==> config.mk <==
export PLATFORM = asap7
export DESIGN_NAME = gcd_sched
export DESIGN_NICKNAME = d
export VERILOG_FILES = /design/src/rtl/gcd_pkg.sv /design/src/rtl/rr_arbiter.sv /design/src/rtl/gcd_sched.sv
export SDC_FILE = /design/constraint.sdc
export NUM_CORES = 1
export LEC_CHECK = 0
export ABC_AREA = 1
export BUFFER_PORTS_ARGS = -buffer_cell BUFx2_ASAP7_75t_R
export CAP_MARGIN = 30
export CORE_MARGIN = 1
export CORE_UTILIZATION = 40
export CORNER = BC
export CTS_BUF_LIST = BUFx16f_ASAP7_75t_R
export DETAILED_ROUTE_END_ITERATION = 16
export PLACE_DENSITY = 0.73
export SLEW_MARGIN = 20
export SYNTH_ARGS = -nofsm -noshare
export SYNTH_HDL_FRONTEND = slang
export SYNTH_SLANG_ARGS = --single-unit
==> constraint.sdc <==
# times in ps, capacitances in fF
create_clock -name clk -period 409 [get_ports clk]
set_input_delay 40.9 -clock clk [delete_from_list [all_inputs] [get_ports clk]]
set_output_delay 40.9 -clock clk [all_outputs]
set_load 1 [all_outputs]
==> src/rtl/gcd_pkg.sv <==
// Shared types and helpers for the GCD miter scheduler.
package gcd_pkg;

    localparam int unsigned W_DEF = 6;

    typedef enum logic [1:0] {
        IDLE,
        START,
        RUN,
        RESP
    } state_t;

    function automatic int unsigned clog2(input int unsigned n);
        int unsigned r;
        int unsigned v;
        r = 0;
        v = n - 1;
        while (v > 0) begin
            r++;
            v = v >> 1;
        end
        return r;
    endfunction

endpackage

==> src/rtl/rr_arbiter.sv <==
// Combinational round-robin arbiter: one-hot grant to the first request at or after ptr.
module rr_arbiter
    import gcd_pkg::*;
#(
    parameter  int unsigned NREQ = 4,
    localparam int unsigned IW   = clog2(NREQ)
) (
    input  logic [NREQ-1:0] req,
    input  logic [IW-1:0]   ptr,
    output logic [NREQ-1:0] grant
);

    logic [IW-1:0] w_idx;
    logic          w_found;

    always_comb begin
        grant   = '0;
        w_found = 1'b0;
        w_idx   = '0;
        for (int unsigned k = 0; k < NREQ; k++) begin
            w_idx = IW'((32'(ptr) + k) % NREQ);
            if (!w_found && req[w_idx]) begin
                grant[w_idx] = 1'b1;
                w_found      = 1'b1;
            end
        end
    end

endmodule

==> src/rtl/gcd_sched.sv <==
// Shares one gcd_dest_m miter between NREQ requesters: accept, start, watch, respond.
module gcd_sched
    import gcd_pkg::*;
#(
    parameter  int unsigned NREQ = 4,
    parameter  int unsigned W    = W_DEF,
    parameter  int unsigned TMO  = 100,
    localparam int unsigned IW   = clog2(NREQ)
) (
    input  logic              clk,
    input  logic              reset,
    input  logic [NREQ-1:0]   req_valid,
    output logic [NREQ-1:0]   req_ready,
    input  logic [NREQ*W-1:0] req_a,
    input  logic [NREQ*W-1:0] req_b,
    output logic              core_start,
    output logic [W-1:0]      core_ain,
    output logic [W-1:0]      core_bin,
    input  logic [W-1:0]      core_ao1,
    input  logic [W-1:0]      core_bo1,
    input  logic [W-1:0]      core_ao2,
    input  logic [W-1:0]      core_bo2,
    input  logic              core_equiv,
    output logic              rsp_valid,
    input  logic              rsp_ready,
    output logic [IW-1:0]     rsp_id,
    output logic [W-1:0]      rsp_gcd,
    output logic              rsp_mismatch,
    output logic              rsp_timeout,
    output logic [7:0]        fail_cnt
);

    state_t          r_state;
    state_t          w_state_nx;
    logic [IW-1:0]   r_rr_ptr;
    logic [IW-1:0]   r_id;
    logic [W-1:0]    r_a;
    logic [W-1:0]    r_b;
    logic [7:0]      r_cyc_cnt;
    logic            r_mis;

    logic [NREQ-1:0] w_grant;
    logic [IW-1:0]   w_gid;
    logic [W-1:0]    w_a;
    logic [W-1:0]    w_b;
    logic            w_accept;
    logic            w_done;
    logic            w_tmo;
    logic            w_rsp_hs;

    rr_arbiter #(.NREQ(NREQ)) u_arb (
        .req   (req_valid),
        .ptr   (r_rr_ptr),
        .grant (w_grant)
    );

    always_comb begin
        w_a   = '0;
        w_b   = '0;
        w_gid = '0;
        for (int unsigned i = 0; i < NREQ; i++) begin
            if (w_grant[i]) begin
                w_a   = req_a[i*W +: W];
                w_b   = req_b[i*W +: W];
                w_gid = IW'(i);
            end
        end
    end

    assign core_ain = r_a;
    assign core_bin = r_b;

    // req_ready is gated by reset so it reads 0 while reset is held, even with requests pending.
    always_comb begin
        w_state_nx = r_state;
        req_ready  = '0;
        core_start = 1'b0;
        rsp_valid  = 1'b0;
        w_accept   = 1'b0;
        w_rsp_hs   = 1'b0;
        w_done     = (core_bo1 == '0) && (core_bo2 == '0);
        w_tmo      = (r_cyc_cnt == 8'(TMO - 1));
        case (r_state)
            IDLE: begin
                if (reset) req_ready = w_grant;
                w_accept = |req_ready;
                if (w_accept) w_state_nx = START;
            end
            START: begin
                core_start = 1'b1;
                w_state_nx = RUN;
            end
            RUN: begin
                if (w_done || w_tmo) w_state_nx = RESP;
            end
            RESP: begin
                rsp_valid = 1'b1;
                if (rsp_ready) begin
                    w_rsp_hs   = 1'b1;
                    w_state_nx = IDLE;
                end
            end
            default: w_state_nx = IDLE;
        endcase
    end

    always_ff @(posedge clk or negedge reset) begin
        if (!reset) r_state <= IDLE;
        else        r_state <= w_state_nx;
    end

    always_ff @(posedge clk or negedge reset) begin
        if (!reset) begin
            r_rr_ptr     <= '0;
            r_id         <= '0;
            r_a          <= '0;
            r_b          <= '0;
            r_cyc_cnt    <= '0;
            r_mis        <= 1'b0;
            rsp_id       <= '0;
            rsp_gcd      <= '0;
            rsp_mismatch <= 1'b0;
            rsp_timeout  <= 1'b0;
            fail_cnt     <= '0;
        end else begin
            if (w_accept) begin
                r_a  <= w_a;
                r_b  <= w_b;
                r_id <= w_gid;
            end
            if (r_state == START) begin
                r_cyc_cnt <= '0;
                r_mis     <= 1'b0;
            end
            if (r_state == RUN) begin
                r_cyc_cnt <= r_cyc_cnt + 8'd1;
                if (!core_equiv) r_mis <= 1'b1;
                // Completion wins over the watchdog when both land in the same cycle.
                if (w_done) begin
                    rsp_id       <= r_id;
                    rsp_gcd      <= core_ao1;
                    rsp_mismatch <= r_mis | (core_ao1 != core_ao2) | ~core_equiv;
                    rsp_timeout  <= 1'b0;
                end else if (w_tmo) begin
                    rsp_id       <= r_id;
                    rsp_gcd      <= core_ao1;
                    rsp_mismatch <= r_mis;
                    rsp_timeout  <= 1'b1;
                end
            end
            if (w_rsp_hs) begin
                if (r_id == IW'(NREQ - 1)) r_rr_ptr <= '0;
                else                       r_rr_ptr <= r_id + 1'b1;
                if ((rsp_mismatch || rsp_timeout) && (fail_cnt != 8'hFF))
                    fail_cnt <= fail_cnt + 8'd1;
            end
        end
    end

endmodule

=== Word level (Yosys, flattened, before mapping) ===
Cells that the tools add are included.

* $add $sub $neg: 6
* Order comparisons: 8
* Equality and inequality tests: 10
* Multiplexer cells: 60
* Bitwise operators: 6
* Reduce and logical (&&, ||, !) cells: 23

{| class="wikitable"
|+ Operators by type and width
! cell !! count
|-
| two-way mux 6 bit || 10
|-
| two-way mux 4 bit || 7
|-
| two-way mux 1 bit || 24
|-
| adder 8 x 1 -> 8 bit (second input constant) || 2
|-
| two-way mux 2 bit || 8
|-
| two-way mux 8 bit || 2
|-
| zero test 6 bit || 2
|-
| less-than comparator 2 x 3 -> 1 bit (second input constant) || 4
|-
| bitwise OR 4 bit || 3
|-
| logical AND 1 bit || 9
|-
| binary-select mux 1 bit (select 2 bit) || 4
|-
| demux 1 bit (select 2 bit) || 4
|-
| == test 8 x 7 -> 1 bit (second input constant) || 1
|-
| >= comparator 2 x 1 -> 1 bit (second input constant) || 4
|-
| inequality test 8 bit (second input constant) || 1
|-
| case mux 2 bit (4 select lines) || 1
|-
| == test 2 bit (second input constant) || 3
|-
| inequality test 2 bit (second input constant) || 3
|-
| inequality test 6 bit || 1
|-
| adder 2 x 1 -> 2 bit (second input constant) || 2
|-
| adder 2 bit (second input constant) || 2
|-
| AND reduction 2 bit || 2
|-
| nonzero test 2 bit || 2
|-
| OR reduction 4 bit || 1
|-
| 7 further kinds || 11
|}

* Register bits: 45
* Logic and storage cells: 125

=== Logic depth before layout (Yosys ltp) ===
Gate-level depths: netlist (run 1).

* Depth in word-level cells: 17
* Depth in mapped cells: 15
* Depth with buffers taken out: 14

=== Cells and area by module ===
Synthesis (run 1) repeated with hierarchy kept, for this count alone.

* Cell total of the unflattened synthesis: 409
* Area, all modules: 53.217 µm²

{| class="wikitable"
|+ By module, submodules not included
! module !! instances !! cells each !! area each (µm²) !! seq. area each (µm²)
|-
| gcd_sched || 1 || 333 || 44.804 || 17.059
|-
| rr_arbiter || 1 || 76 || 8.413 || 0.000
|}

=== Least setup slack after synthesis (run 1) ===
OpenSTA, ideal clock, no wires.

* Kind: flip-flop to flip-flop
* Start point: register r_rr_ptr[0]
* End point: register r_a[0] (netlist: core_ain[0])
* Data arrival time: 284.1 ps
* Path slack: 110.0 ps
* Stages on the path, launching flop included: 14
* Buffers on the path: 2
* Period minus slack after synthesis: 299.0 ps
* Path through: DFFASRHQNx1 -> BUFx6f -> XOR2x1 -> OAI21x1 -> NAND2x1 -> NOR2x2 -> NAND3x1 -> INVx1 -> OAI21x1 -> NAND2x1 -> OAI21x1 -> BUFx6f -> NAND2x2 -> NAND2x2

* Cells in the longest elaborated chain, start to end: 16
* Elaborated cells on any way between the ends: 55

{| class="wikitable"
|+ Ends and longest elaborated chain
! element !! line !! RTL
|-
| start, declared || gcd_sched.sv:35 || <nowiki>logic [IW-1:0] r_rr_ptr;</nowiki>
|-
| start signal, assigned || gcd_sched.sv:153 || <nowiki>else r_rr_ptr <= r_id + 1'b1;</nowiki>
|-
| parallel branches: the longest is 11 deep, another holds less-than comparator 2 x 3 -> 1 bit || - ||
|-
| two-way mux 4 bit (*) || rr_arbiter.sv:22 || <nowiki>if (!w_found && req[w_idx]) begin</nowiki>
|-
| two-way mux 4 bit / two-way mux 6 bit (equally long branches) || gcd_sched.sv:85, gcd_sched.sv:62 ||
|-
| two-way mux 4 bit / two-way mux 6 bit (equally long branches) || gcd_sched.sv:83, gcd_sched.sv:62 ||
|-
| OR reduction 4 bit / two-way mux 6 bit (equally long branches) || gcd_sched.sv:86, gcd_sched.sv:62 ||
|-
| two-way mux 1 bit / two-way mux 6 bit (equally long branches) || gcd_sched.sv:83, gcd_sched.sv:62 ||
|-
| end signal, assigned || gcd_sched.sv:127 || <nowiki>r_a <= w_a;</nowiki>
|-
| end, declared || gcd_sched.sv:37 || <nowiki>logic [W-1:0] r_a;</nowiki>
|}

Mark *: on every way between the ends. The select of a mux whose other input is x is not followed.
A chain may end at the register's enable or synchronous reset.

=== Worst setup path after layout (run 1) ===
* Start point: register r_rr_ptr[1]
* End point: output req_ready[0]

* Cells in the longest elaborated chain, start to end: 15
* Elaborated cells on any way between the ends: 50

{| class="wikitable"
|+ Ends and longest elaborated chain
! element !! line !! RTL
|-
| parallel branches: the longest is 11 deep, another holds less-than comparator 2 x 3 -> 1 bit || - ||
|-
| two-way mux 4 bit (*) || rr_arbiter.sv:22 ||
|-
| two-way mux 4 bit (*) || gcd_sched.sv:85 || <nowiki>if (reset) req_ready = w_grant;</nowiki>
|-
| two-way mux 4 bit (*) (2 in a row) || gcd_sched.sv:83 || <nowiki>case (r_state)</nowiki>
|-
| end, declared || gcd_sched.sv:13 || <nowiki>output logic [NREQ-1:0] req_ready,</nowiki>
|}

Marks and branches as above.

==> reports/metrics.yaml, run 1 <==
grt_pass1_vias: 4065
synth_warnings: 1
htreeDepth: 2
holdPathStages: 2
clock_skew_ps: 1.993
cts_num_sinks: 45
io_pins: 116
drive_gt1_share_pct: 31.35
clockRootBuffer: "BUFx16f"
rsz0062_at_grt: "false"
cts-resized-gates: 0
n_antenna_cell: 0
vias_per_cell: 5.711
layout_commonest_cell: "BUFx2"
syn_area_per_cell_um2: 0.1171
globalplace.congestion: 0.5553
worstSetupPathDepth: 9
relSlewSlack_pct: 38.46
m4WireLength_um: 93
cts_buffer_depth: 2
fin_tns_setup_ps: 0
clk_latency_ps: 32
grtUsageTotal_pct: 7.116
crit_chain: "INVx1 -> OAI21x1 -> NAND2x1 -> NOR2x2 -> NAND3x1 -> NAND2x1 -> OAI21x1 -> NOR2x1 -> BUFx2"
cts-buffers-inserted: 5
cp_slowest_cell: "DFFASRHQNx1"
start_util_pct: 41.04
port_buffers: 115
finalSetupViolCount: 0
layout_common_cells: "BUFx2, INVx1, NOR2x1, NAND2x1, AOI21x1"
critPathBufInv: 2
yosysSeqAreaShare_pct: 30.41
crit_type: "flip-flop to output port"
postCtsSetupBuffers: 0
endpoint_kind: "output port"
cap_violations: 0
multi_input_area_um2: 32.72
num_rows: 43
seq_area_um2: 17.06
first_iter_violations: 59
syn-cell-area_um2: 56.09
num_vias: 4135
critPathArrivalTime_ps: 305
worstSetupStartpointType: "flip-flop"
dr_wl_m3_um: 546
first_pass_iters: 3
reg2reg_setup_slack_ps: 68
cp_slowest_stage_delay_ps: 75
fin_nets: 717
crit_required_ps: 368
clk_pin_slew_ps: 9
die_h_um: 13.84
hp-class: "input pin to flip-flop"
die_w_um: 13.84
cpLargestDelayFamily: "simple AND/OR/NAND/NOR gates"
period_minus_slack_ps: 346.3
ir_drop_mv: 4.857
grt_max_degree: 52
dieArea_um2: 191.6
fillers: 753
wl_m2_um: 405
tightest_slew_ps: 196.9
syn_inst: 479
cts_hold_buf: 0
dp_hpwl_um: 938.2
ys_ff_latch: 45
overflow: 0
core_area_um2: 136.7
fin_crit_sh_pct: 84.67
hold_viol_final: 0
wl_per_cell_um: 1.515
grt_pass1_wl_mm: 1.818
utilization_pct: 51.34
reg2regPathDepth: 12
ant_nets: 0
area_growth_pct: 25.11
slew_viol_final: 0
power-per-cell-area_nw_per_um2: 19850
yosys.cell_types.count: 31
leakage_nw: 39.24
cts_tree: "done"
status: "finished clean"
wirelength_mm: 1.097
drc_errors: 0
critPathMaxFanout: 11
max_freq_mhz: 2888
[metal layers]
layer	vias to the layer above	global-route usage [%]	part of all wire, %
M6	0	0	0
M3	203	14.74	50
M1	1719	-	-
M7	-	0	0
M2	2154	15.31	37
M4	59	1.979	8.5
M5	0	2.646	4.7
[registers in the layout (all words and copies together), names as in the netlist, 6 cells and up]
| name | cells |
|---|---|
| fail_cnt | 8 |
| r_cyc_cnt | 8 |
| core_ain | 6 |
| core_bin | 6 |
| rsp_gcd | 6 |
[stage by stage]
step	cells	hold WS, ps	cell area, µm²	worst slack [ps]	total power, mW
2_1_floorplan	523	24.00	58.01	110.0	1.099
3_3_place_gp	715	39.03	68.16	74.17	1.199
3_5_place_dp	716	39.06	68.37	70.51	1.220
4_1_cts	724	24.43	70.17	61.67	1.403
5_1_grt	724	25.23	70.17	48.23	1.451
6_report	724	25.92	70.17	62.69	1.393
[Yosys cell counts]
cell type | count | share of area [%]
AOI21x1 | 54 | 11
AO22x1 | 2 | 0.47
NOR2x2 | 2 | 0.52
AND4x1 | 1 | 0.18
NOR2x1 | 60 | 9.4
INVx2 | 1 | 0.10
TIEHIx1 | 1 | 0.078
XOR2x2 | 5 | 1.4
OR2x2 | 2 | 0.31
BUFx6f | 2 | 0.52
NAND3x1 | 9 | 2.6
BUFx2 | 11 | 1.4
OR4x1 | 3 | 0.55
NAND2x2 | 19 | 4.9
AND2x2 | 16 | 2.5
OA21x2 | 14 | 2.5
AND3x1 | 11 | 1.7
AOI22x1 | 2 | 0.52
XNOR2x2 | 6 | 1.7
XOR2x1 | 1 | 0.31
AO32x1 | 1 | 0.21
NAND2x1 | 60 | 9.4
OR3x1 | 1 | 0.16
BUFx3 | 2 | 0.31
NAND3x2 | 4 | 2.1
AO21x1 | 15 | 2.3
AND5x1 | 1 | 0.21
OAI21x1 | 14 | 2.9
OA211x2 | 1 | 0.21
INVx1 | 113 | 8.8
DFFASRHQNx1 | 45 | 30
[cells by family after synthesis]
logic type	Yosys count	synth area share [%]
AO/OA/AOI/OAI	103	20.43
AND/OR/NAND/NOR	189	34.44
buffers and inverters	129	11.18
XOR/XNOR	12	3.457
flip-flops	45	30.41
other	1	0.07798
[path summary, 6_finish.rpt]
path / end / from
max: req_ready[0] / r_rr_ptr[1]
min: rsp_gcd[0] / core_ao1[0]
max reg2reg: core_ain[4] / r_rr_ptr[1]
min reg2reg: fail_cnt[7] / fail_cnt[7]
max in group asynchronous: r_rr_ptr[0] / reset
min in group asynchronous: rsp_gcd[0] / reset
[power by group]
part	total [mW]	internal, mW	switching (mW)	leakage (nW)
sequential	0.262	0.218	0.0440	5.12
clock	0.183	0.115	0.0681	1.76
combinational	0.949	0.363	0.586	32.4
[area by class of cell]
class / count / share of cell area [%]
Inverter: 114 / 7.127
Clock inverter: 3 / 0.2909
Timing Repair Buffer: 122 / 12.99
Clock buffer: 5 / 2.285
Tie cell: 45 / 2.805
Sequential cell: 45 / 24.31
Tap cell: 86 / 3.574
Multi-Input combinational cell: 304 / 46.62
No activity file was read; power rests on OpenSTA's default activity.
==> inputs of run 2 (changes only) <==
ABC_AREA = 0   (was 1)
PLACE_DENSITY = 0.76   (was 0.73)
clock period = 320 ps   (was 409 ps; I/O delays follow)
==> run 2 against run 1 <==
  * Non-clock buffer count down 5
  * Via count decreased by 21%
  * Die area fell by 22%
  * Sequential cell count unchanged
  * Utilization increased by 2.4 points
  * Worst hold slack lost 9.7 ps
  * Cell area is 22% lower
  * Sequential power up 43%
  * Cell count fell by 29%
==> reports/metrics.yaml, run 2 <==
vias_per_cell: 6.300  # was 5.711
clk_latency_ps: 32  # about the same
p_clk_share_pct: 21.2  # was 13.1%
clockRootBuffer: "BUFx16f"  # unchanged
ys_top_cells_by_area: "DFFASRHQNx1, OA31x2, AO21x1, AND2x2, AO222x2"  # was DFFASRHQNx1, AOI21x1, NAND2x1, NOR2x1, INVx1
max_freq_mhz: 3968
power_switching_mw: 0.3786  # was 0.6978 mW
critPathArrivalTime_ps: 220  # was 305 ps
synth_ff_type: "DFFASRHQNx1"  # unchanged
clk_pin_slew_ps: 9  # about the same
layout.cells.non_filler: 516  # was 724
n_antenna_cell: 0  # unchanged
postCtsSetupBuffers: 0  # unchanged
die_w_um: 12.19  # was 13.84 µm
period_minus_slack_ps: 252.0
p_int_mw: 0.7207  # was 0.6949 mW
hp-start: "core_ao1[5]"  # was core_ao1[0]
ys_ff_latch: 45  # unchanged
critPathBufInv: 1  # was 2
finalSetupViolCount: 0  # unchanged
cts-resized-gates: 0  # unchanged
pwr-share-comb_pct: 44.7  # was 68.1%
cts_tree: "done"  # unchanged
reg2reg_from: "r_state[0]"  # was r_rr_ptr[1]
cp_slowest_stage_delay_ps: 77  # was 75 ps
fillers: 527  # was 753
crit_chain: "AND3x1 -> AND2x2 -> BUFx2"  # was INVx1 -> OAI21x1 -> NAND2x1 -> NOR2x2 -> NAND3x1 -> NAND2x1 -> OAI21x1 -> NOR2x1 -> BUFx2
grt_max_degree: 46  # was 52
fin_tns_setup_ps: 0  # unchanged
relSlewSlack_pct: 62.08  # was 38.46%
critPathMaxFanout: 18  # was 11
yosysSeqAreaShare_pct: 41.08  # was 30.41%
io_pins: 116  # unchanged
total_power_mw: 1.099  # was 1.393 mW
drive_gt1_share_pct: 46.15  # was 31.35%
hp-class: "input pin to flip-flop"  # unchanged
start_util_pct: 40.94  # was 41.04%
tightest_slew_ps: 121.4  # was 196.9 ps
ir_drop_mv: 5.324  # was 4.857 mV
cap_violations: 0  # unchanged
grt_pass1_vias: 3232  # was 4065
slew_viol_final: 0  # unchanged
fin_crit_sh_pct: 78.75
drc_errors: 0  # unchanged
grt_pass1_wl_mm: 1.421  # was 1.818 mm
dieArea_um2: 148.5  # was 191.6 µm²
cts_num_sinks: 45  # unchanged
htreeDepth: 2  # unchanged
worstSetupStartpointType: "flip-flop"  # unchanged
ant_nets: 0  # unchanged
dpl.cell_count: 508  # was 716
cp_slowest_cell: "DFFASRHQNx1"  # unchanged
power-per-cell-area_nw_per_um2: 20190  # was 19850 nW/µm²
hold_viol_final: 0  # unchanged
synth_top_area_share_pct: 41.08  # was 30.41%
dp_hpwl_um: 719  # was 938.2 µm
clock_skew_ps: 2.298  # was 1.993 ps
first_iter_violations: 57  # was 59
cp-startpoint: "r_state[0]"  # was r_rr_ptr[1]
leakage_nw: 28.35  # was 39.24 nW
fin_nets: 521  # was 717
die_h_um: 12.19  # was 13.84 µm
synth_commonest_cells: "DFFASRHQNx1, INVx1, AO21x1"  # was INVx1, NAND2x1, NOR2x1
first_pass_iters: 3  # unchanged
layout_common_cells: "BUFx2, INVx1, DFFASRHQNx1, TIEHIx1, AO21x1"  # was BUFx2, INVx1, NOR2x1, NAND2x1, AOI21x1
cts_buffer_depth: 2  # unchanged
yosys.cell_types.count: 35  # was 31
layout_commonest_cell: "BUFx2"  # unchanged
yosysTopAreaCell: "DFFASRHQNx1"  # unchanged
wl_per_cell_um: 1.731  # was 1.515 µm
synth_warnings: 1  # unchanged
cpLargestDelayFamily: "simple AND/OR/NAND/NOR gates"  # unchanged
async_flop_share_pct: 100.0  # unchanged
crit_required_ps: 288  # was 368 ps
synth.most_common_cell: "DFFASRHQNx1"  # was INVx1
p_seq_share_pct: 34.1  # was 18.8%
core_area_um2: 101.4  # was 136.7 µm²
globalplace.congestion: 0.5346  # was 0.5553
rsz0062_at_grt: "false"  # unchanged
p_sw_share_pct: 34.44  # was 50.10%
syn-cell-area_um2: 41.52  # was 56.09 µm²
wirelength_um: 893  # was 1.097 mm
status: "finished clean"  # unchanged
reg_top3: "fail_cnt: 8 flops, r_cyc_cnt: 8 flops"  # unchanged
syn_area_per_cell_um2: 0.1437  # was 0.1171 µm²
overflow: 0  # unchanged
grtUsageTotal_pct: 7.261  # was 7.116%
syn_inst: 289  # was 479
endpoint_kind: "output port"  # unchanged
area_growth_pct: 31.14  # was 25.11%
cts_hold_buf: 0  # unchanged
port_buffers: 115  # unchanged
cts-buffers-inserted: 5  # unchanged
num_rows: 37  # was 43
crit_type: "flip-flop to output port"  # unchanged
num_vias: 3251  # was 4135
==> run 2: cell families after synthesis <==
family / after synthesis / synth area share, %
buf+inv: 62 / 8.603
compound gates: 90 / 27.81
flops: 45 / 41.08
simple gates: 80 / 18.15
other cells: 1 / 0.1053
xor+xnor: 11 / 4.249
==> run 2: cell type report <==
cell class              count  area [µm²]  share of cell area (%)
clock buffers               5       1.604                   2.945
clock inverters             3      0.2187                  0.4016
inverters                  46       2.041                   3.748
multi-input cells         181       20.85                   38.29
flip-flops and latches     45       17.06                   31.33
well taps                  74       2.158                   3.963
tie cells                  45       1.968                   3.614
repair buffers            117       8.558                   15.72
==> run 2: worst register-to-register path: cells and delay by family, from the launching register on <==
family	cells	stage delay, ps
compound gates	1	12
buf+inv	1	49
flops	1	77
simple gates	3	86
==> run 2: stage by stage <==
step / cell area (µm²) / hold slack [ps] / setup WS (ps) / util, %
2_1_floorplan: 43.45 / 15.10 / 124.1 / -
3_3_place_gp: 52.63 / 39.33 / 86.16 / 51.90
3_5_place_dp: 52.63 / 39.60 / 84.20 / 51.90
4_1_cts: 54.46 / 15.40 / 67.05 / 53.69
5_1_grt: 54.46 / 14.71 / 59.89 / 53.69
6_report: 54.46 / 16.18 / 67.99 / 53.69
==> run 2: power groups by stage <==
stage               Clock [mW]  Sequential (mW)  Combinational [mW]
floorplan                    0            0.353               0.420
global placement             0            0.377               0.487
detailed placement           0            0.379               0.493
CTS                      0.236            0.375               0.495
global route             0.241            0.380               0.516
finish                   0.233            0.375               0.491
==> run 2: path summary, 6_finish.rpt <==
kind / endpoint / slack [ps] / depth (start not counted)
hold reg to reg: rsp_timeout / 40 / 1
min in group asynchronous: r_cyc_cnt[6] / 21 / 2
setup reg to reg: r_cyc_cnt[7] / 82 / 5
max in group asynchronous: rsp_gcd[2] / 262 / 2
setup / recovery: req_ready[2] / 68 / 3
hold / removal: rsp_gcd[5] / 16 / 2
==> run 2: metal layers <==
metal	vias to the layer above	global-route usage [%]	wire (µm)
M5	0	2.875	54
M2	1716	14.87	320
M6	0	0	0
M7	-	0	0
M3	209	14.53	415
M4	59	3.422	103
M1	1267	-	-
==> inputs of run 3 (changes only) <==
ABC_AREA = 1   (was 0)
clock period = 230 ps   (was 320 ps; I/O delays follow)
==> run 3 against run 2 <==
  * The flow now finishes with violations (setup timing)
  * Utilization rose by 2.8 points
  * Sequential share of layout area fell by 9.2 points
  * Register-to-register slack got worse by 130 ps
  * Die area rose by 29%
  * Critical endpoint unchanged
  * Largest power group unchanged
  * Highest routed layer unchanged
==> reports/metrics.yaml, run 3 (synthesis results as in run 1) <==
endpoint_kind: "output port"  # unchanged
wl_m2_um: 438  # was 320 µm
first_pass_iters: 3  # unchanged
fin_nets: 769  # was 521
power-per-cell-area_nw_per_um2: 37800  # was 20190 nW/µm²
fin_crit_sh_pct: 123.2
fillers: 691  # was 527
dr_wl_m3_um: 604  # was 415 µm
pre_cts_slack_ps: -40.21  # was 84.20 ps
io_pins: 116  # unchanged
leakage_nw: 47.58  # was 28.35 nW
slew_viol_final: 0  # unchanged
failed_checks: "setup timing"
dp_hpwl_um: 977.4  # was 719 µm
wirelength_mm: 1.190  # was 893 µm
tightest_slew_ps: 86.09  # was 121.4 ps
crit_required_ps: 207  # was 288 ps
grt_pass1_vias: 4422  # was 3232
cts-buffers-inserted: 5  # unchanged
critPathArrivalTime_ps: 260  # was 220 ps
clk_pin_slew_ps: 9  # about the same
port_buffers: 115  # unchanged
hp-class: "input pin to flip-flop"  # unchanged
overflow: 0  # unchanged
max_freq_mhz: 3528
period_minus_slack_ps: 283.4
first_iter_violations: 63  # was 57
grtUsageTotal_pct: 7.817  # was 7.261%
status: "complete, but fails checks"  # was finished clean
finalSetupViolCount: 19  # was 0
die_w_um: 13.84  # was 12.19 µm
clockRootBuffer: "BUFx16f"  # unchanged
place_area_um2: 72.45  # was 52.63 µm²
start_util_pct: 41.04  # was 40.94%
crit_type: "flip-flop to output port"  # unchanged
core_area_um2: 136.7  # was 101.4 µm²
reg_top3: "fail_cnt: 8 flops, r_cyc_cnt: 8 flops"  # unchanged
rsz0062_at_grt: "true"  # was false
relSlewSlack_pct: 73.10  # was 62.08%
cts_num_sinks: 45  # unchanged
grt_max_degree: 36  # was 46
fin_tns_setup_ps: -840.9  # was 0 ps
layout_commonest_cell: "BUFx2"  # unchanged
globalplace.congestion: 0.5653  # was 0.5346
layout.cells.non_filler: 776  # was 516
critPathMaxFanout: 5  # was 18
n_antenna_cell: 0  # unchanged
setup_ws_ps: -53.41  # was 67.99 ps
layout_common_cells: "BUFx2, INVx1, NOR2x1"  # was BUFx2, INVx1, DFFASRHQNx1, TIEHIx1, AO21x1
final_area_um2: 77.26  # was 54.46 µm²
drc_errors: 0  # unchanged
wl_per_cell_um: 1.534  # was 1.731 µm
hold_viol_final: 0  # unchanged
num_vias: 4410  # was 3251
htreeDepth: 2  # unchanged
num_rows: 43  # was 37
cap_violations: 0  # unchanged
m4WireLength_um: 97  # was 103 µm
dieArea_um2: 191.6  # was 148.5 µm²
grt_pass1_wl_mm: 1.995  # was 1.421 mm
whs_ps: 8.142  # was 16.18 ps
drive_gt1_share_pct: 38.99  # was 46.15%
cts_buffer_depth: 2  # unchanged
total_power_mw: 2.921  # was 1.099 mW
ir_drop_mv: 8.979  # was 5.324 mV
ant_nets: 0  # unchanged
utilization_pct: 56.53  # was 53.69%
cts_tree: "done"  # unchanged
clk_latency_ps: 32  # about the same
die_h_um: 13.84  # was 12.19 µm
area_growth_pct: 37.74  # was 31.14%
dpl.cell_count: 756  # was 508
vias_per_cell: 5.683  # was 6.300
clock_skew_ps: 2.007  # was 2.298 ps
worstSetupStartpointType: "flip-flop"  # unchanged
-- run 3: changes by cell type in the layout (fill, tap and decap cells not counted), sizes merged, moves of 7 or more --
cell,previous run,this run
OA31,12,0
BUF,122,179
AO21,30,15
INV,49,117
NAND3,0,13
AO222,12,0
AND2,24,16
NOR2,15,62
NAND2,9,79
OAI21,7,14
AOI21,7,54
OR3,11,1
-- run 3: worst max-delay path, cell delays in order (launching register included) --
cell	delay (ps)
DFFASRHQNx1	50
BUFx3	23
AND2x4	16
OAI21x1	10
NAND2x2	15
NOR2x2	16
BUFx6f	20
NAND3x2	12
NAND2x1	10
OAI21x1	12
BUFx3	15
NOR2x1	8
BUFx3	16
-- run 3: worst paths after layout --
path / startpoint / to / slack (ps) / cells after the start
worst max register to register: r_rr_ptr[0] / core_ain[1] / -46 / 14
min in group asynchronous: reset / core_bin[4] / 14 / 2
worst min register to register: fail_cnt[7] / fail_cnt[7] / 40 / 1
worst min-delay path: core_ao1[0] / rsp_gcd[0] / 8 / 2
max in group asynchronous: reset / fail_cnt[5] / 169 / 2
worst max-delay path: r_rr_ptr[0] / req_ready[2] / -53 / 12
-- run 3: power breakdown --
part	switching, mW	internal (mW)
Sequential	0.0608	0.387
Clock	0.118	0.204
Combinational	1.21	0.936
Total	1.39	1.53
-- run 3: layout make-up --
| type | count | area, µm² | share of cell area (%) |
|---|---|---|---|
| multi-input combinational | 304 | 34.13 | 44.18 |
| sequential | 45 | 17.06 | 22.08 |
| timing repair buffer | 174 | 14.74 | 19.08 |
| inverter | 114 | 5.045 | 6.530 |
| tap | 86 | 2.508 | 3.246 |
| tie | 45 | 1.968 | 2.548 |
| clock buffer | 5 | 1.604 | 2.076 |
| clock inverter | 3 | 0.2041 | 0.2642 |
-- run 3: repair_timing --
action | in CTS | in global routing
hold buffers | 2 | 0
endpoints found under the hold margin | 3 | 0
setup buffers | 7 | 0
cloned | 4 | 0
setup endpoints to repair | 19 | 19
resized for setup | 38 | 2
pin swaps | 39 | 35
-- run 3: layer usage --
layer	share of wire (%)	vias up	GRT usage, %
M1	-	1817	-
M2	37	2323	16.76
M3	51	213	16.40
M4	8.2	57	2.391
M5	4.0	0	2.452
M6	0	0	0
M7	0	-	0
